File: src/rtl/uart_frame_deserializer.sv
// uart_frame_deserializer
// Receive-side UART frame deserializer. Consumes one pre-sampled bit per
// sample_valid strobe and walks start / data / [parity] / stop fields.
// Delivers P_DATA with a one-cycle data_valid pulse on a clean frame, or
// par_err / stp_err pulses on a bad one (P_DATA is then left untouched).
// Optional feature macro: DESER_PARITY_EN (adds the PARITY field/state).
module uart_frame_deserializer #(
    parameter int DATA_WIDTH = 8,   // 5..9
    parameter int MSB_FIRST  = 0,   // 1: first data bit lands in the MSB
    parameter int STOP_BITS  = 1    // 1..2
) (
    input  logic                  CLK,
    input  logic                  RST,
    input  logic                  sample_valid,
    input  logic                  sampled_bit,
    input  logic                  par_typ,
    input  logic                  abort,
    output logic [DATA_WIDTH-1:0] P_DATA,
    output logic                  data_valid,
    output logic                  par_err,
    output logic                  stp_err,
    output logic                  busy
);

    localparam int              IDXW      = $clog2(DATA_WIDTH + 1);
    localparam logic [IDXW-1:0] LAST_IDX  = IDXW'(DATA_WIDTH - 1);
    localparam logic [1:0]      LAST_STOP = 2'(STOP_BITS - 1);

    typedef enum logic [1:0] {
        IDLE   = 2'd0,
        DATA   = 2'd1,
        STOP   = 2'd2
`ifdef DESER_PARITY_EN
        ,
        PARITY = 2'd3
`endif
    } state_t;

    state_t                  state_q, state_d;
    logic [IDXW-1:0]         bit_idx_q;
    logic [1:0]              stop_idx_q;
    logic [DATA_WIDTH-1:0]   shift_q;
    logic                    stop_fail_q;
    logic [DATA_WIDTH-1:0]   pdata_q;
    logic                    dv_q, se_q;
    logic                    frame_done, stop_bad, par_bad;
    logic                    dv_d, se_d;

`ifdef DESER_PARITY_EN
    logic                    acc_q, ptyp_q, par_fail_q, pe_q, pe_d;
`else
    logic                    unused_par_typ;
    assign unused_par_typ = par_typ;
`endif

    // State register
    always_ff @(posedge CLK or posedge RST) begin
        if (RST) state_q <= IDLE;
        else     state_q <= state_d;
    end

    // Next-state logic; abort wins over a coincident strobe
    always_comb begin
        state_d = state_q;
        if (abort) begin
            state_d = IDLE;
        end else if (sample_valid) begin
            case (state_q)
                IDLE: if (!sampled_bit) state_d = DATA;
`ifdef DESER_PARITY_EN
                DATA:   if (bit_idx_q == LAST_IDX) state_d = PARITY;
                PARITY: state_d = STOP;
`else
                DATA:   if (bit_idx_q == LAST_IDX) state_d = STOP;
`endif
                STOP: if (stop_idx_q == LAST_STOP) state_d = IDLE;
                default: state_d = IDLE;
            endcase
        end
    end

    // Completion decode: the strobe carrying the last stop bit closes the frame
    always_comb begin
        frame_done = !abort && sample_valid && (state_q == STOP) &&
                     (stop_idx_q == LAST_STOP);
        stop_bad   = stop_fail_q | ~sampled_bit;
`ifdef DESER_PARITY_EN
        par_bad    = par_fail_q;
        pe_d       = frame_done & par_bad;
`else
        par_bad    = 1'b0;
`endif
        dv_d       = frame_done & ~stop_bad & ~par_bad;
        se_d       = frame_done & stop_bad;
    end

    // Datapath: shift register, counters, error flags and registered outputs
    always_ff @(posedge CLK or posedge RST) begin
        if (RST) begin
            bit_idx_q   <= '0;
            stop_idx_q  <= '0;
            shift_q     <= '0;
            stop_fail_q <= 1'b0;
            pdata_q     <= '0;
            dv_q        <= 1'b0;
            se_q        <= 1'b0;
`ifdef DESER_PARITY_EN
            acc_q       <= 1'b0;
            ptyp_q      <= 1'b0;
            par_fail_q  <= 1'b0;
            pe_q        <= 1'b0;
`endif
        end else begin
            dv_q <= dv_d;
            se_q <= se_d;
`ifdef DESER_PARITY_EN
            pe_q <= pe_d;
`endif
            if (dv_d) pdata_q <= shift_q;

            if (abort) begin
                bit_idx_q   <= '0;
                stop_idx_q  <= '0;
                stop_fail_q <= 1'b0;
`ifdef DESER_PARITY_EN
                acc_q       <= 1'b0;
                par_fail_q  <= 1'b0;
`endif
            end else if (sample_valid) begin
                case (state_q)
                    IDLE: if (!sampled_bit) begin
                        bit_idx_q   <= '0;
                        stop_idx_q  <= '0;
                        stop_fail_q <= 1'b0;
`ifdef DESER_PARITY_EN
                        acc_q       <= 1'b0;
                        ptyp_q      <= par_typ;
                        par_fail_q  <= 1'b0;
`endif
                    end
                    DATA: begin
                        if (MSB_FIRST != 0)
                            shift_q <= {shift_q[DATA_WIDTH-2:0], sampled_bit};
                        else
                            shift_q <= {sampled_bit, shift_q[DATA_WIDTH-1:1]};
                        bit_idx_q <= bit_idx_q + IDXW'(1);
`ifdef DESER_PARITY_EN
                        acc_q     <= acc_q ^ sampled_bit;
`endif
                    end
`ifdef DESER_PARITY_EN
                    PARITY: par_fail_q <= sampled_bit ^ acc_q ^ ptyp_q;
`endif
                    STOP: begin
                        stop_fail_q <= stop_bad;
                        stop_idx_q  <= frame_done ? 2'd0 : stop_idx_q + 2'd1;
                    end
                    default: ;
                endcase
            end
        end
    end

    assign P_DATA     = pdata_q;
    assign data_valid = dv_q;
    assign stp_err    = se_q;
    assign busy       = (state_q != IDLE);
`ifdef DESER_PARITY_EN
    assign par_err    = pe_q;
`else
    assign par_err    = 1'b0;
`endif

endmodule

File: config.mk
export PLATFORM = ihp-sg13g2
export DESIGN_NAME = uart_frame_deserializer
export DESIGN_NICKNAME = d
export VERILOG_FILES = /design/src/rtl/uart_frame_deserializer.sv
export SDC_FILE = /design/constraint.sdc
export NUM_CORES = 1
export LEC_CHECK = 0
export ABC_CLOCK_PERIOD_IN_PS = 900
export BUFFER_PORTS_ARGS = -buffer_cell sg13g2_buf_2
export CORE_MARGIN = 20
export CORE_UTILIZATION = 50
export DETAILED_ROUTE_END_ITERATION = 7
export PLACE_DENSITY = 0.76
export SKIP_CTS_REPAIR_TIMING = 1
export SYNTH_ARGS = -nofsm -noshare
export SYNTH_HDL_FRONTEND = slang
export SYNTH_SLANG_ARGS = --single-unit
File: constraint.sdc
create_clock -name CLK -period 0.9 [get_ports CLK]
set_input_delay 0.18 -clock CLK [delete_from_list [all_inputs] [get_ports CLK]]
set_output_delay 0.18 -clock CLK [all_outputs]
set_load 0.05 [all_outputs]
==> impl_summary.txt, run 1 <==
----------------------------------------------------
[Setup path]
  Worst endpoint required time ... ~1 ns
  Critical path class ... register to register
  Worst-path maximum fanout ... 8
  Data arrival time of the critical path ... around 1.0 ns
  Crit path launch type ... register
  Worst setup EP type ... register
  Startpoint of the worst-slack reg-to-reg timing path ... state_q[1]$_DFFE_PP0P_
  Worst setup slack for register-to-register paths ... -0.05 ns
  Worst reg-to-reg path cell count ... 5
  Capture point of the worst reg-to-reg path ... P_DATA[4]$_DFFE_PP0P_

[CTS]
  Insertion delay to the later sink of the worst-skew pair ... 0.20 ns
  Clock buffer count from CTS ... 5
  Clock transition at the register clock pins on the worst setup and hold paths after CTS ... about 0.070 ns
  Clock tree from TritonCTS ... done
  Largest buffer count on any clock path ... 2
  # H-tree levels ... 2
  Clock sinks ... 27
  Root buffer cell ... buf_2

[STA]
  Number of hold violations in the final report ... 0
  Max Clock Skew ... ~0.0064 ns
  Worst Setup Slack, final ... -0.0517 ns
  Final setup violation count ... 9
  Final period util ... 106%
  Max-slew violation count ... 0
  RSZ-0062 raised after global routing ... yes
  Timing-limited maximum frequency ... 1050 MHz
  Max-fanout violation count ... 0
  Rel. slew slack ... 91.7%
  Post-layout min period ... 0.952 ns
  Actual transition at the worst max-transition pin ... 0.208 ns

[Logic synthesis]
  Seq/Total Area, Yosys ... 61.5%
  Number of register bits inferred by synthesis ... 27
  Post-synth top area share ... 61.5%
  Yosys warns ... 1
  Number of distinct library cells after synthesis ... 19
  Synthesized cell area ... ~2200 sq um
  Mean instance size in the synthesized netlist ... 21.7 sq um
  Post-synth net total ... 105
  Number of instances in the synthesized netlist ... 99
  Leading cell types by total area after synthesis ... dfrbpq_1, mux2_1, nand2b_1
  Cell type contributing the most total cell area after synthesis ... dfrbpq_1

[Drt]
  Metal4 Wirelength ... 63 microns
  Number of vias per cell after detailed routing ... 5.76
  Average wire per standard cell ... 21.7 microns
  Drc violations ... 0
  Initial detailed-routing violation count ... 36
  Routed Metal3 length ... 1370 microns
  Number of nets with antenna violations after detailed routing ... 0
  First drt pass iteration count ... 4
  Wire length the detailed router placed on Metal2 ... 1710 microns
  Wire length after detailed routing ... 3140 microns
  Via count of the routed design ... ~840

[Status]
  Run status ... finished with violations
  Violations in the final reports ... setup timing

[Placement]
  Placer Congestion ... 0.475
  Post-DP HPWL ... 2460 microns
  Port buffer count ... 15
  Standard cell area after detailed placement ... 2460 sq um

[Die]
  Area of the core ... 3950 sq um
  Full die area ... 11100 sq um
  Die H ... about 110 microns
  Die span in x ... 106 microns
  Floorplan row count ... 16
  Starting density of the core ... 54.5%
  Tap cell count ... 0
  Boundary Pins ... 18

[Finish]
  Leading cell types in the layout, fill and taps excluded ... dfrbpq_1, buf_2, mux2_1
  Area of all placed cells without fillers ... 2620 sq um
  Commonest non-fill, non-tap cell in the layout ... dfrbpq_1
  Filler cell count ... 191
  Count of nets after finishing ... 152
  Area growth from synthesis to final layout ... 22.0%
  Diode count ... 0
  Share of the core filled with cells ... approximately two thirds
  Fraction of layout cells with a size suffix above 1 ... 25.5%

[Pwr]
  Largest voltage drop on the vdd net ... ~9100 uV
  Power per Cell Area ... around 890 nW/um^2
  Leak Pwr ... 99.2 nW

[Global route]
  Total overflow reported by the global router ... 0
  Pin count of the biggest net entering global routing ... 9
  Overall global routing resource usage ... 4.23%
  First-pass GRT wire length ... around 5100 microns
  Antenna violations before repair ... 0
  Vias in the first global route ... 845

[Worst hold path]
  Class of the most critical hold timing path ... input port to register
  Cells on Worst Hold Path ... 4
  Worst hold endpoint ... bit_idx_q[1]$_DFFE_PP0P_
  Hold Crit Start ... sample_valid

[Flow run]
  Max_cap viols ... 0

----------------------------------------------------
==> routing by layer <==
metal	GRT usage [%]	vias up	share of wire, %
Metal5	0	-	0
Metal4	0	0	2.0
Metal3	6.31	14	44
Metal2	11.3	373	54
Metal1	-	448	-
==> flip-flops by register name, indices dropped and copies added (netlist names) <==
| signal | cells |
|---|---|
| state_q | 2 |
| data_valid | 1 |
| stop_fail_q | 1 |
| stop_idx_q | 2 |
| P_DATA | 8 |
| shift_q | 8 |
| stp_err | 1 |
| bit_idx_q | 4 |
==> power breakdown <==
group | internal (mW) | switching, mW
registers | 1.76 | 0.0547
logic | 0.106 | 0.0751
clock network | 0.115 | 0.222
==> worst max-delay path, stage by stage, from the launching register on <==
cell	delay (ns)
dfrbpq_2	0.22
nor2b_2	0.11
and2_1	0.10
nand3_1	0.14
buf_8	0.13
mux2_1	0.13
==> stage by stage <==
stage | instances | hold WS (ns) | setup WS (ns) | total power [mW] | TNS (ns)
finish | 145 | 0.267 | -0.0517 | 2.33 | -0.423
global route | 145 | 0.265 | -0.129 | 2.41 | -1.40
detailed placement | 136 | 0.305 | -0.107 | 2.01 | -1.07
CTS | 142 | 0.257 | -0.114 | 2.33 | -0.553
floorplan | 99 | 0.233 | 0.0173 | 1.94 | 0
global placement | 136 | 0.306 | -0.0707 | 2.00 | -0.600
==> synth_stat cells (all sizes together) <==
library cell,count
o21ai,7
mux2,19
nor2b,7
nand2,7
buf,3
a22oi,1
nand3,3
a21oi,3
a21o,4
nor3,2
tielo,1
or2,1
dfrbpq,27
inv,3
and2,1
nor2,3
nand2b,7
==> how the worst max path moves through the flow <==
stage	start	cells after the start	to	slack, ns
6_report	state_q[1]$_DFFE_PP0P_	5	P_DATA[4]$_DFFE_PP0P_	-0.05
5_1_grt	state_q[1]$_DFFE_PP0P_	5	P_DATA[4]$_DFFE_PP0P_	-0.13
4_1_cts	state_q[1]$_DFFE_PP0P_	4	busy	-0.11
3_5_place_dp	sample_valid	6	P_DATA[2]$_DFFE_PP0P_	-0.11
3_3_place_gp	sample_valid	6	P_DATA[2]$_DFFE_PP0P_	-0.07
2_1_floorplan	state_q[1]$_DFFE_PP0P_	5	P_DATA[0]$_DFFE_PP0P_	0.02
==> kinds of logic (layout without fill, tap and decap cells) <==
group	after synthesis	after routing	share of synthesized area (%)
other cells	1	1	0.338
mux	19	19	16.0
buf+inv	6	52	2.45
simple gates	31	31	12.6
flops	27	27	61.5
compound gates	15	15	7.09
==> layout make-up <==
type	count	area, sq um	area share (%)
Clock buffer	5	45.4	1.73
Clock inverter	1	5.44	0.207
Inverter	3	16.3	0.622
Multi-Input combinational cell	65	789	30.1
Sequential cell	27	1320	50.5
Tie cell	1	7.26	0.277
Timing Repair Buffer	43	435	16.6
(Power assumes the default switching activity.)
==> run 2, diff against run 1 <==
CORE_MARGIN = 22   (was 20)
==> impl_summary.txt, run 2 (synthesis gave the netlist of run 1 again) <==
----------------------------------------------------
[Setup path]
  Critical path class ... register to register
  Most used cell along the critical path ... buf_8
  Maximum single-stage delay on the critical path ... 0.21 ns (about the same)
  Crit path launch type ... register
  Destination of the critical timing path ... shift_q[1]$_DFFE_PP0P_
  Worst endpoint required time ... 0.98 ns (about the same)
  Capture point of the worst reg-to-reg path ... shift_q[1]$_DFFE_PP0P_
  Startpoint of the worst-slack reg-to-reg timing path ... state_q[1]$_DFFE_PP0P_
  Worst reg-to-reg path cell count ... 6 (+1)
  Max stage delay cell, worst path ... dfrbpq_2
  Cell-by-cell listing of the critical path ... buf_2 > buf_8 > nand2b_1 > nand2b_2 > buf_8 > mux2_1
  Worst-path maximum fanout ... 8 (unchanged)
  Worst setup slack for register-to-register paths ... -0.07 ns (about the same)
  Crit. Startpoint ... state_q[1]$_DFFE_PP0P_
  Data arrival time of the critical path ... 1.05 ns (about the same)
  Worst setup EP type ... register

[Drt]
  Drc violations ... 0 (unchanged)
  Initial detailed-routing violation count ... 25 (-31%)
  Wire length after detailed routing ... 3280 microns (+4.4%)
  Average wire per standard cell ... 23.4 microns (+8.1%)
  Number of nets with antenna violations after detailed routing ... 0 (unchanged)
  Number of vias per cell after detailed routing ... 5.79 (+0.59%)
  Via count of the routed design ... 811 (-2.9%)
  First drt pass iteration count ... 4 (unchanged)

[STA]
  Timing-limited maximum frequency ... 1040 MHz (-1.5%)
  Worst Setup Slack, final ... -0.0657 ns (-0.0140 ns)
  Post-layout min period ... 0.966 ns (+0.0140 ns)
  Number of hold violations in the final report ... 0 (unchanged)
  Max Clock Skew ... 0.00791 ns (+0.00151 ns)
  Final period util ... 107% (+1.6 points)
  Max-slew violation count ... 0 (unchanged)
  Final setup violation count ... 19 (+10)
  Actual transition at the worst max-transition pin ... 0.184 ns (-0.0238 ns)
  Worst hold slack after final layout ... 0.131 ns (-0.135 ns)
  RSZ-0062 raised after global routing ... yes
  Rel. slew slack ... 92.6% (+0.95 points)
  Max-fanout violation count ... 0 (unchanged)

[CTS]
  Root buffer cell ... buf_2
  Insertion delay to the later sink of the worst-skew pair ... 0.20 ns (about the same)
  Clock sinks ... 27 (unchanged)
  Clock buffer count from CTS ... 5 (unchanged)
  Clock tree from TritonCTS ... done
  Largest buffer count on any clock path ... 2 (unchanged)
  # H-tree levels ... 2 (unchanged)
  Clock transition at the register clock pins on the worst setup and hold paths after CTS ... 0.08 ns (about the same)

[Status]
  Run status ... finished with violations
  Violations in the final reports ... setup timing

[Global route]
  Vias in the first global route ... 875 (+3.6%)
  Antenna violations before repair ... 0 (unchanged)
  Overall global routing resource usage ... 3.96% (-0.28 points)
  Pin count of the biggest net entering global routing ... 9 (unchanged)
  First-pass GRT wire length ... 5340 microns (+4.7%)
  Total overflow reported by the global router ... 0 (unchanged)

[Die]
  Floorplan row count ... 17 (+1)
  Die H ... 110 microns (+3.8%)
  Starting density of the core ... 51.3% (-3.2 points)
  Area of the core ... 4190 sq um (+6.3%)
  Die span in x ... 110 microns (+3.8%)
  Full die area ... 12000 sq um (+7.7%)
  Boundary Pins ... 18 (unchanged)
  Tap cell count ... 0 (unchanged)

[Finish]
  Share of the core filled with cells ... 61.2% (-5.2 points)
  Filler cell count ... 213 (+12%)
  Commonest non-fill, non-tap cell in the layout ... dfrbpq_1
  Diode count ... 0 (unchanged)
  Leading cell types in the layout, fill and taps excluded ... dfrbpq_1, buf_2, mux2_1
  Area growth from synthesis to final layout ... 19.4%
  Fraction of layout cells with a size suffix above 1 ... 25.7% (+0.20 points)
  Filler-free cell count of the finished design ... 140 (-3.4%)
  Area of all placed cells without fillers ... 2570 sq um (-2.1%)
  Count of nets after finishing ... 147 (-3.3%)

[Pwr]
  Tot Pwr ... 2.33 mW (+0.17%)
  Largest voltage drop on the vdd net ... 2580 uV (-72%)
  Leak Pwr ... 117 nW (+18%)
  Power per Cell Area ... 909 nW/um^2 (+2.4%)

[Placement]
  Post-DP HPWL ... 2510 microns (+2.1%)
  Port buffer count ... 15 (unchanged)
  Number of instances in the placed design ... 133 (-2.2%)
  Standard cell area after detailed placement ... 2430 sq um (-1.3%)
  Placer Congestion ... 0.496 (+4.5%)

[Flow run]
  Max_cap viols ... 0 (unchanged)

[Worst hold path]
  Class of the most critical hold timing path ... input port to register

----------------------------------------------------
==> run 2: worst min path at each step <==
stage | from | end | slack, ns | depth (start not counted)
after floorplan | abort | state_q[0]$_DFFE_PP0P_ | 0.23 | 1
after global placement | bit_idx_q[1]$_DFFE_PP0P_ | bit_idx_q[1]$_DFFE_PP0P_ | 0.30 | 1
after detailed placement | P_DATA[7]$_DFFE_PP0P_ | P_DATA[7]$_DFFE_PP0P_ | 0.31 | 1
after CTS | abort | state_q[0]$_DFFE_PP0P_ | 0.11 | 2
after global routing | abort | state_q[0]$_DFFE_PP0P_ | 0.11 | 2
final | abort | state_q[0]$_DFFE_PP0P_ | 0.13 | 2
==> run 2: layout make-up <==
type,instances,area (sq um),area share [%]
flip-flops and latches,27,1330,51.7
multi-input cells,65,784,30.5
repair buffers,38,383,14.9
clock buffers,5,45.4,1.77
inverters,3,16.3,0.636
tie cells,1,7.26,0.283
clock inverters,1,5.44,0.212
==> run 2: metal layers <==
layer / part of all wire [%] / wire (microns) / vias up / GRT usage (%)
Metal1: - / - / 439 / -
Metal5: 0 / 0 / - / 0
Metal3: 43 / 1410 / 8 / 6.19
Metal2: 56 / 1850 / 364 / 10.1
Metal4: 0.79 / 26 / 0 / 0
==> run 2: through the flow <==
stage	worst slack (ns)	TNS, ns
after floorplan	0.0173	0
after global placement	-0.0650	-0.490
after detailed placement	-0.0823	-0.665
after CTS	-0.0957	-0.663
after global routing	-0.117	-2.03
final	-0.0657	-0.942
==> run 2: critical path: cells and delay by family, from the launching register on <==
kind | cells | cell delay (ns)
DFF | 1 | 0.21
muxes | 1 | 0.13
buffers and inverters | 3 | 0.26
and+or+nand+nor | 2 | 0.24
==> run 2: report_power, final <==
part	total [mW]	switching (mW)	internal (mW)
clock network	0.345	0.230	0.115
registers	1.81	0.0547	1.76
logic	0.178	0.0736	0.104
==> run 3, diff against run 2 <==
ABC_CLOCK_PERIOD_IN_PS = 800   (was 900)
clock period = 0.8 ns   (was 0.9 ns; I/O delays follow)
==> impl_summary.txt, run 3 (synthesis gave the netlist of run 1 again) <==
----------------------------------------------------
[Status]
  Run status ... finished with violations
  Violations in the final reports ... setup timing

[CTS]
  Clock transition at the register clock pins on the worst setup and hold paths after CTS ... 0.08 ns (about the same)
  Clock buffer count from CTS ... 5 (unchanged)
  # H-tree levels ... 2 (unchanged)
  Clock sinks ... 27 (unchanged)
  Clock tree from TritonCTS ... done
  Insertion delay to the later sink of the worst-skew pair ... 0.21 ns (about the same)
  Root buffer cell ... buf_2
  Largest buffer count on any clock path ... 2 (unchanged)

[Pwr]
  Power per Cell Area ... 992 nW/um^2 (+9.1%)
  Register share of total power ... 76.0% (-1.6 points)
  Clock share of power ... 15.9% (+1.1 points)
  NetSw ... 0.418 mW (+17%)
  Tot Pwr ... 2.67 mW (+14%)
  Internal cell power ... 2.25 mW (+14%)
  Largest voltage drop on the vdd net ... 5980 uV (+130%)
  Combinational Power Share ... 8.1% (+0.5 points)
  Leak Pwr ... 108 nW (-7.5%)
  Sw frac ... 15.6% (+0.31 points)

[Die]
  Area of the core ... 4190 sq um (unchanged)
  Tap cell count ... 0 (unchanged)
  Full die area ... 12000 sq um (unchanged)
  Starting density of the core ... 51.3% (unchanged)
  Die H ... 110 microns (unchanged)
  Floorplan row count ... 17 (unchanged)
  Boundary Pins ... 18 (unchanged)
  Die span in x ... 110 microns (unchanged)

[STA]
  Final setup violation count ... 24 (+5)
  Max-slew violation count ... 0 (unchanged)
  Final period util ... 118% (+10 points)
  RSZ-0062 raised after global routing ... yes
  Max-fanout violation count ... 0 (unchanged)
  Timing-limited maximum frequency ... 1060 MHz (+2.7%)
  Rel. slew slack ... 94.6% (+2.0 points)
  Setup TNS after final layout ... -2.25 ns (-1.31 ns)
  Max Clock Skew ... 0.0127 ns (+0.00479 ns)
  Worst Setup Slack, final ... -0.140 ns (-0.0748 ns)
  Actual transition at the worst max-transition pin ... 0.135 ns (-0.0497 ns)
  Number of hold violations in the final report ... 0 (unchanged)
  Post-layout min period ... 0.940 ns (-0.0252 ns)

[Global route]
  Overall global routing resource usage ... 3.97% (+0.0086 points)
  Antenna violations before repair ... 0 (unchanged)
  Total overflow reported by the global router ... 0 (unchanged)
  Pin count of the biggest net entering global routing ... 9 (unchanged)
  First-pass GRT wire length ... 5170 microns (-3.1%)
  Vias in the first global route ... 874 (-0.11%)

[Placement]
  Post-DP HPWL ... 2510 microns (about the same)
  Standard cell area after detailed placement ... 2500 sq um (+3.1%)
  Port buffer count ... 15 (unchanged)
  Placer Congestion ... 0.495 (-0.34%)

[Finish]
  Area growth from synthesis to final layout ... 25.3%
  Commonest non-fill, non-tap cell in the layout ... buf_1
  Diode count ... 0 (unchanged)
  Filler cell count ... 216 (+1.4%)
  Share of the core filled with cells ... 64.2% (+3.0 points)
  Area of all placed cells without fillers ... 2690 sq um (+4.9%)
  Count of nets after finishing ... 159 (+8.2%)
  Fraction of layout cells with a size suffix above 1 ... 27.9% (+2.2 points)
  Leading cell types in the layout, fill and taps excluded ... buf_1, dfrbpq_1, buf_2

[Setup path]
  Worst setup slack for register-to-register paths ... -0.14 ns (-0.07 ns)
  Cell-by-cell listing of the critical path ... buf_8 > buf_8 > buf_1 > nor2b_1 > a21oi_2 > buf_1 > o21ai_1 > o21ai_1
  Crit path launch type ... register
  Maximum single-stage delay on the critical path ... 0.22 ns (about the same)
  Data arrival time of the critical path ... 1.04 ns (about the same)
  Critical path class ... register to register
  Max stage delay cell, worst path ... dfrbpq_2
  Worst endpoint required time ... 0.90 ns (-0.08 ns)
  Worst-path maximum fanout ... 4 (-4)
  Worst setup EP type ... register

[Worst hold path]
  Class of the most critical hold timing path ... input port to asynchronous set/reset pin

[Drt]
  Average wire per standard cell ... 21.6 microns (-7.7%)
  Number of nets with antenna violations after detailed routing ... 0 (unchanged)
  Wire length the detailed router placed on Metal2 ... 1850 microns (+0.27%)
  Metal4 Wirelength ... 15 microns (-42%)
  Via count of the routed design ... 845 (+4.2%)
  Drc violations ... 0 (unchanged)
  Initial detailed-routing violation count ... 41 (+64%)
  Number of vias per cell after detailed routing ... 5.49 (-5.3%)
  Wire length after detailed routing ... 3330 microns (+1.6%)
  Routed Metal3 length ... 1470 microns (+4.0%)
  First drt pass iteration count ... 4 (unchanged)

[Flow run]
  Max_cap viols ... 0 (unchanged)

----------------------------------------------------
## run 3: critical path, delay by kind of cell, from the launching register on
family | cells | cell delay [ns]
DFF | 1 | 0.22
buffers and inverters | 4 | 0.29
and+or+nand+nor | 1 | 0.09
AOI/OAI and AO/OA | 3 | 0.23
## run 3: layout make-up
cell class	instances	area [sq um]	area share, %
tie cells	1	7.26	0.269
repair buffers	50	472	17.5
clock inverters	1	5.44	0.202
clock buffers	7	59.9	2.22
inverters	3	18.1	0.673
multi-input cells	65	806	29.9
flip-flops and latches	27	1330	49.2
## run 3: path summary, 6_finish.rpt
| kind | startpoint | endpoint | cells after the start |
|---|---|---|---|
| min | RST | stp_err$_DFF_PP0_ | 2 |
| min reg2reg | P_DATA[4]$_DFFE_PP0P_ | P_DATA[4]$_DFFE_PP0P_ | 1 |
| min in group CLK | sample_valid | bit_idx_q[1]$_DFFE_PP0P_ | 4 |
| max reg2reg | state_q[1]$_DFFE_PP0P_ | bit_idx_q[1]$_DFFE_PP0P_ | 8 |
| max in group asynchronous | RST | P_DATA[2]$_DFFE_PP0P_ | 3 |
| max | state_q[1]$_DFFE_PP0P_ | bit_idx_q[1]$_DFFE_PP0P_ | 8 |
## run 3: power by group through the flow
stage          combinational [mW]  sequential (mW)  clock [mW]
2_1_floorplan               0.132             2.06           0
3_3_place_gp                0.188             2.07           0
3_5_place_dp                0.194             2.07           0
4_1_cts                     0.195             2.03       0.435
5_1_grt                     0.237             2.04       0.474
6_report                    0.216             2.03       0.426
## run 3: per-layer routing
metal   share of wire, %  GRT usage (%)  vias to the layer above
Metal2                56           9.22                      375
Metal4              0.45              0                        0
Metal1                 -              -                      466
Metal5                 0              0                        -
Metal3                44           6.90                        4
## run 3: per-stage QoR
step           hold WS [ns]  std cells  worst slack (ns)
3_3_place_gp          0.308        141            -0.120
5_1_grt               0.203        154            -0.193
4_1_cts               0.211        149            -0.189
2_1_floorplan         0.213         99           -0.0390
3_5_place_dp          0.311        141            -0.149
6_report              0.209        154            -0.140
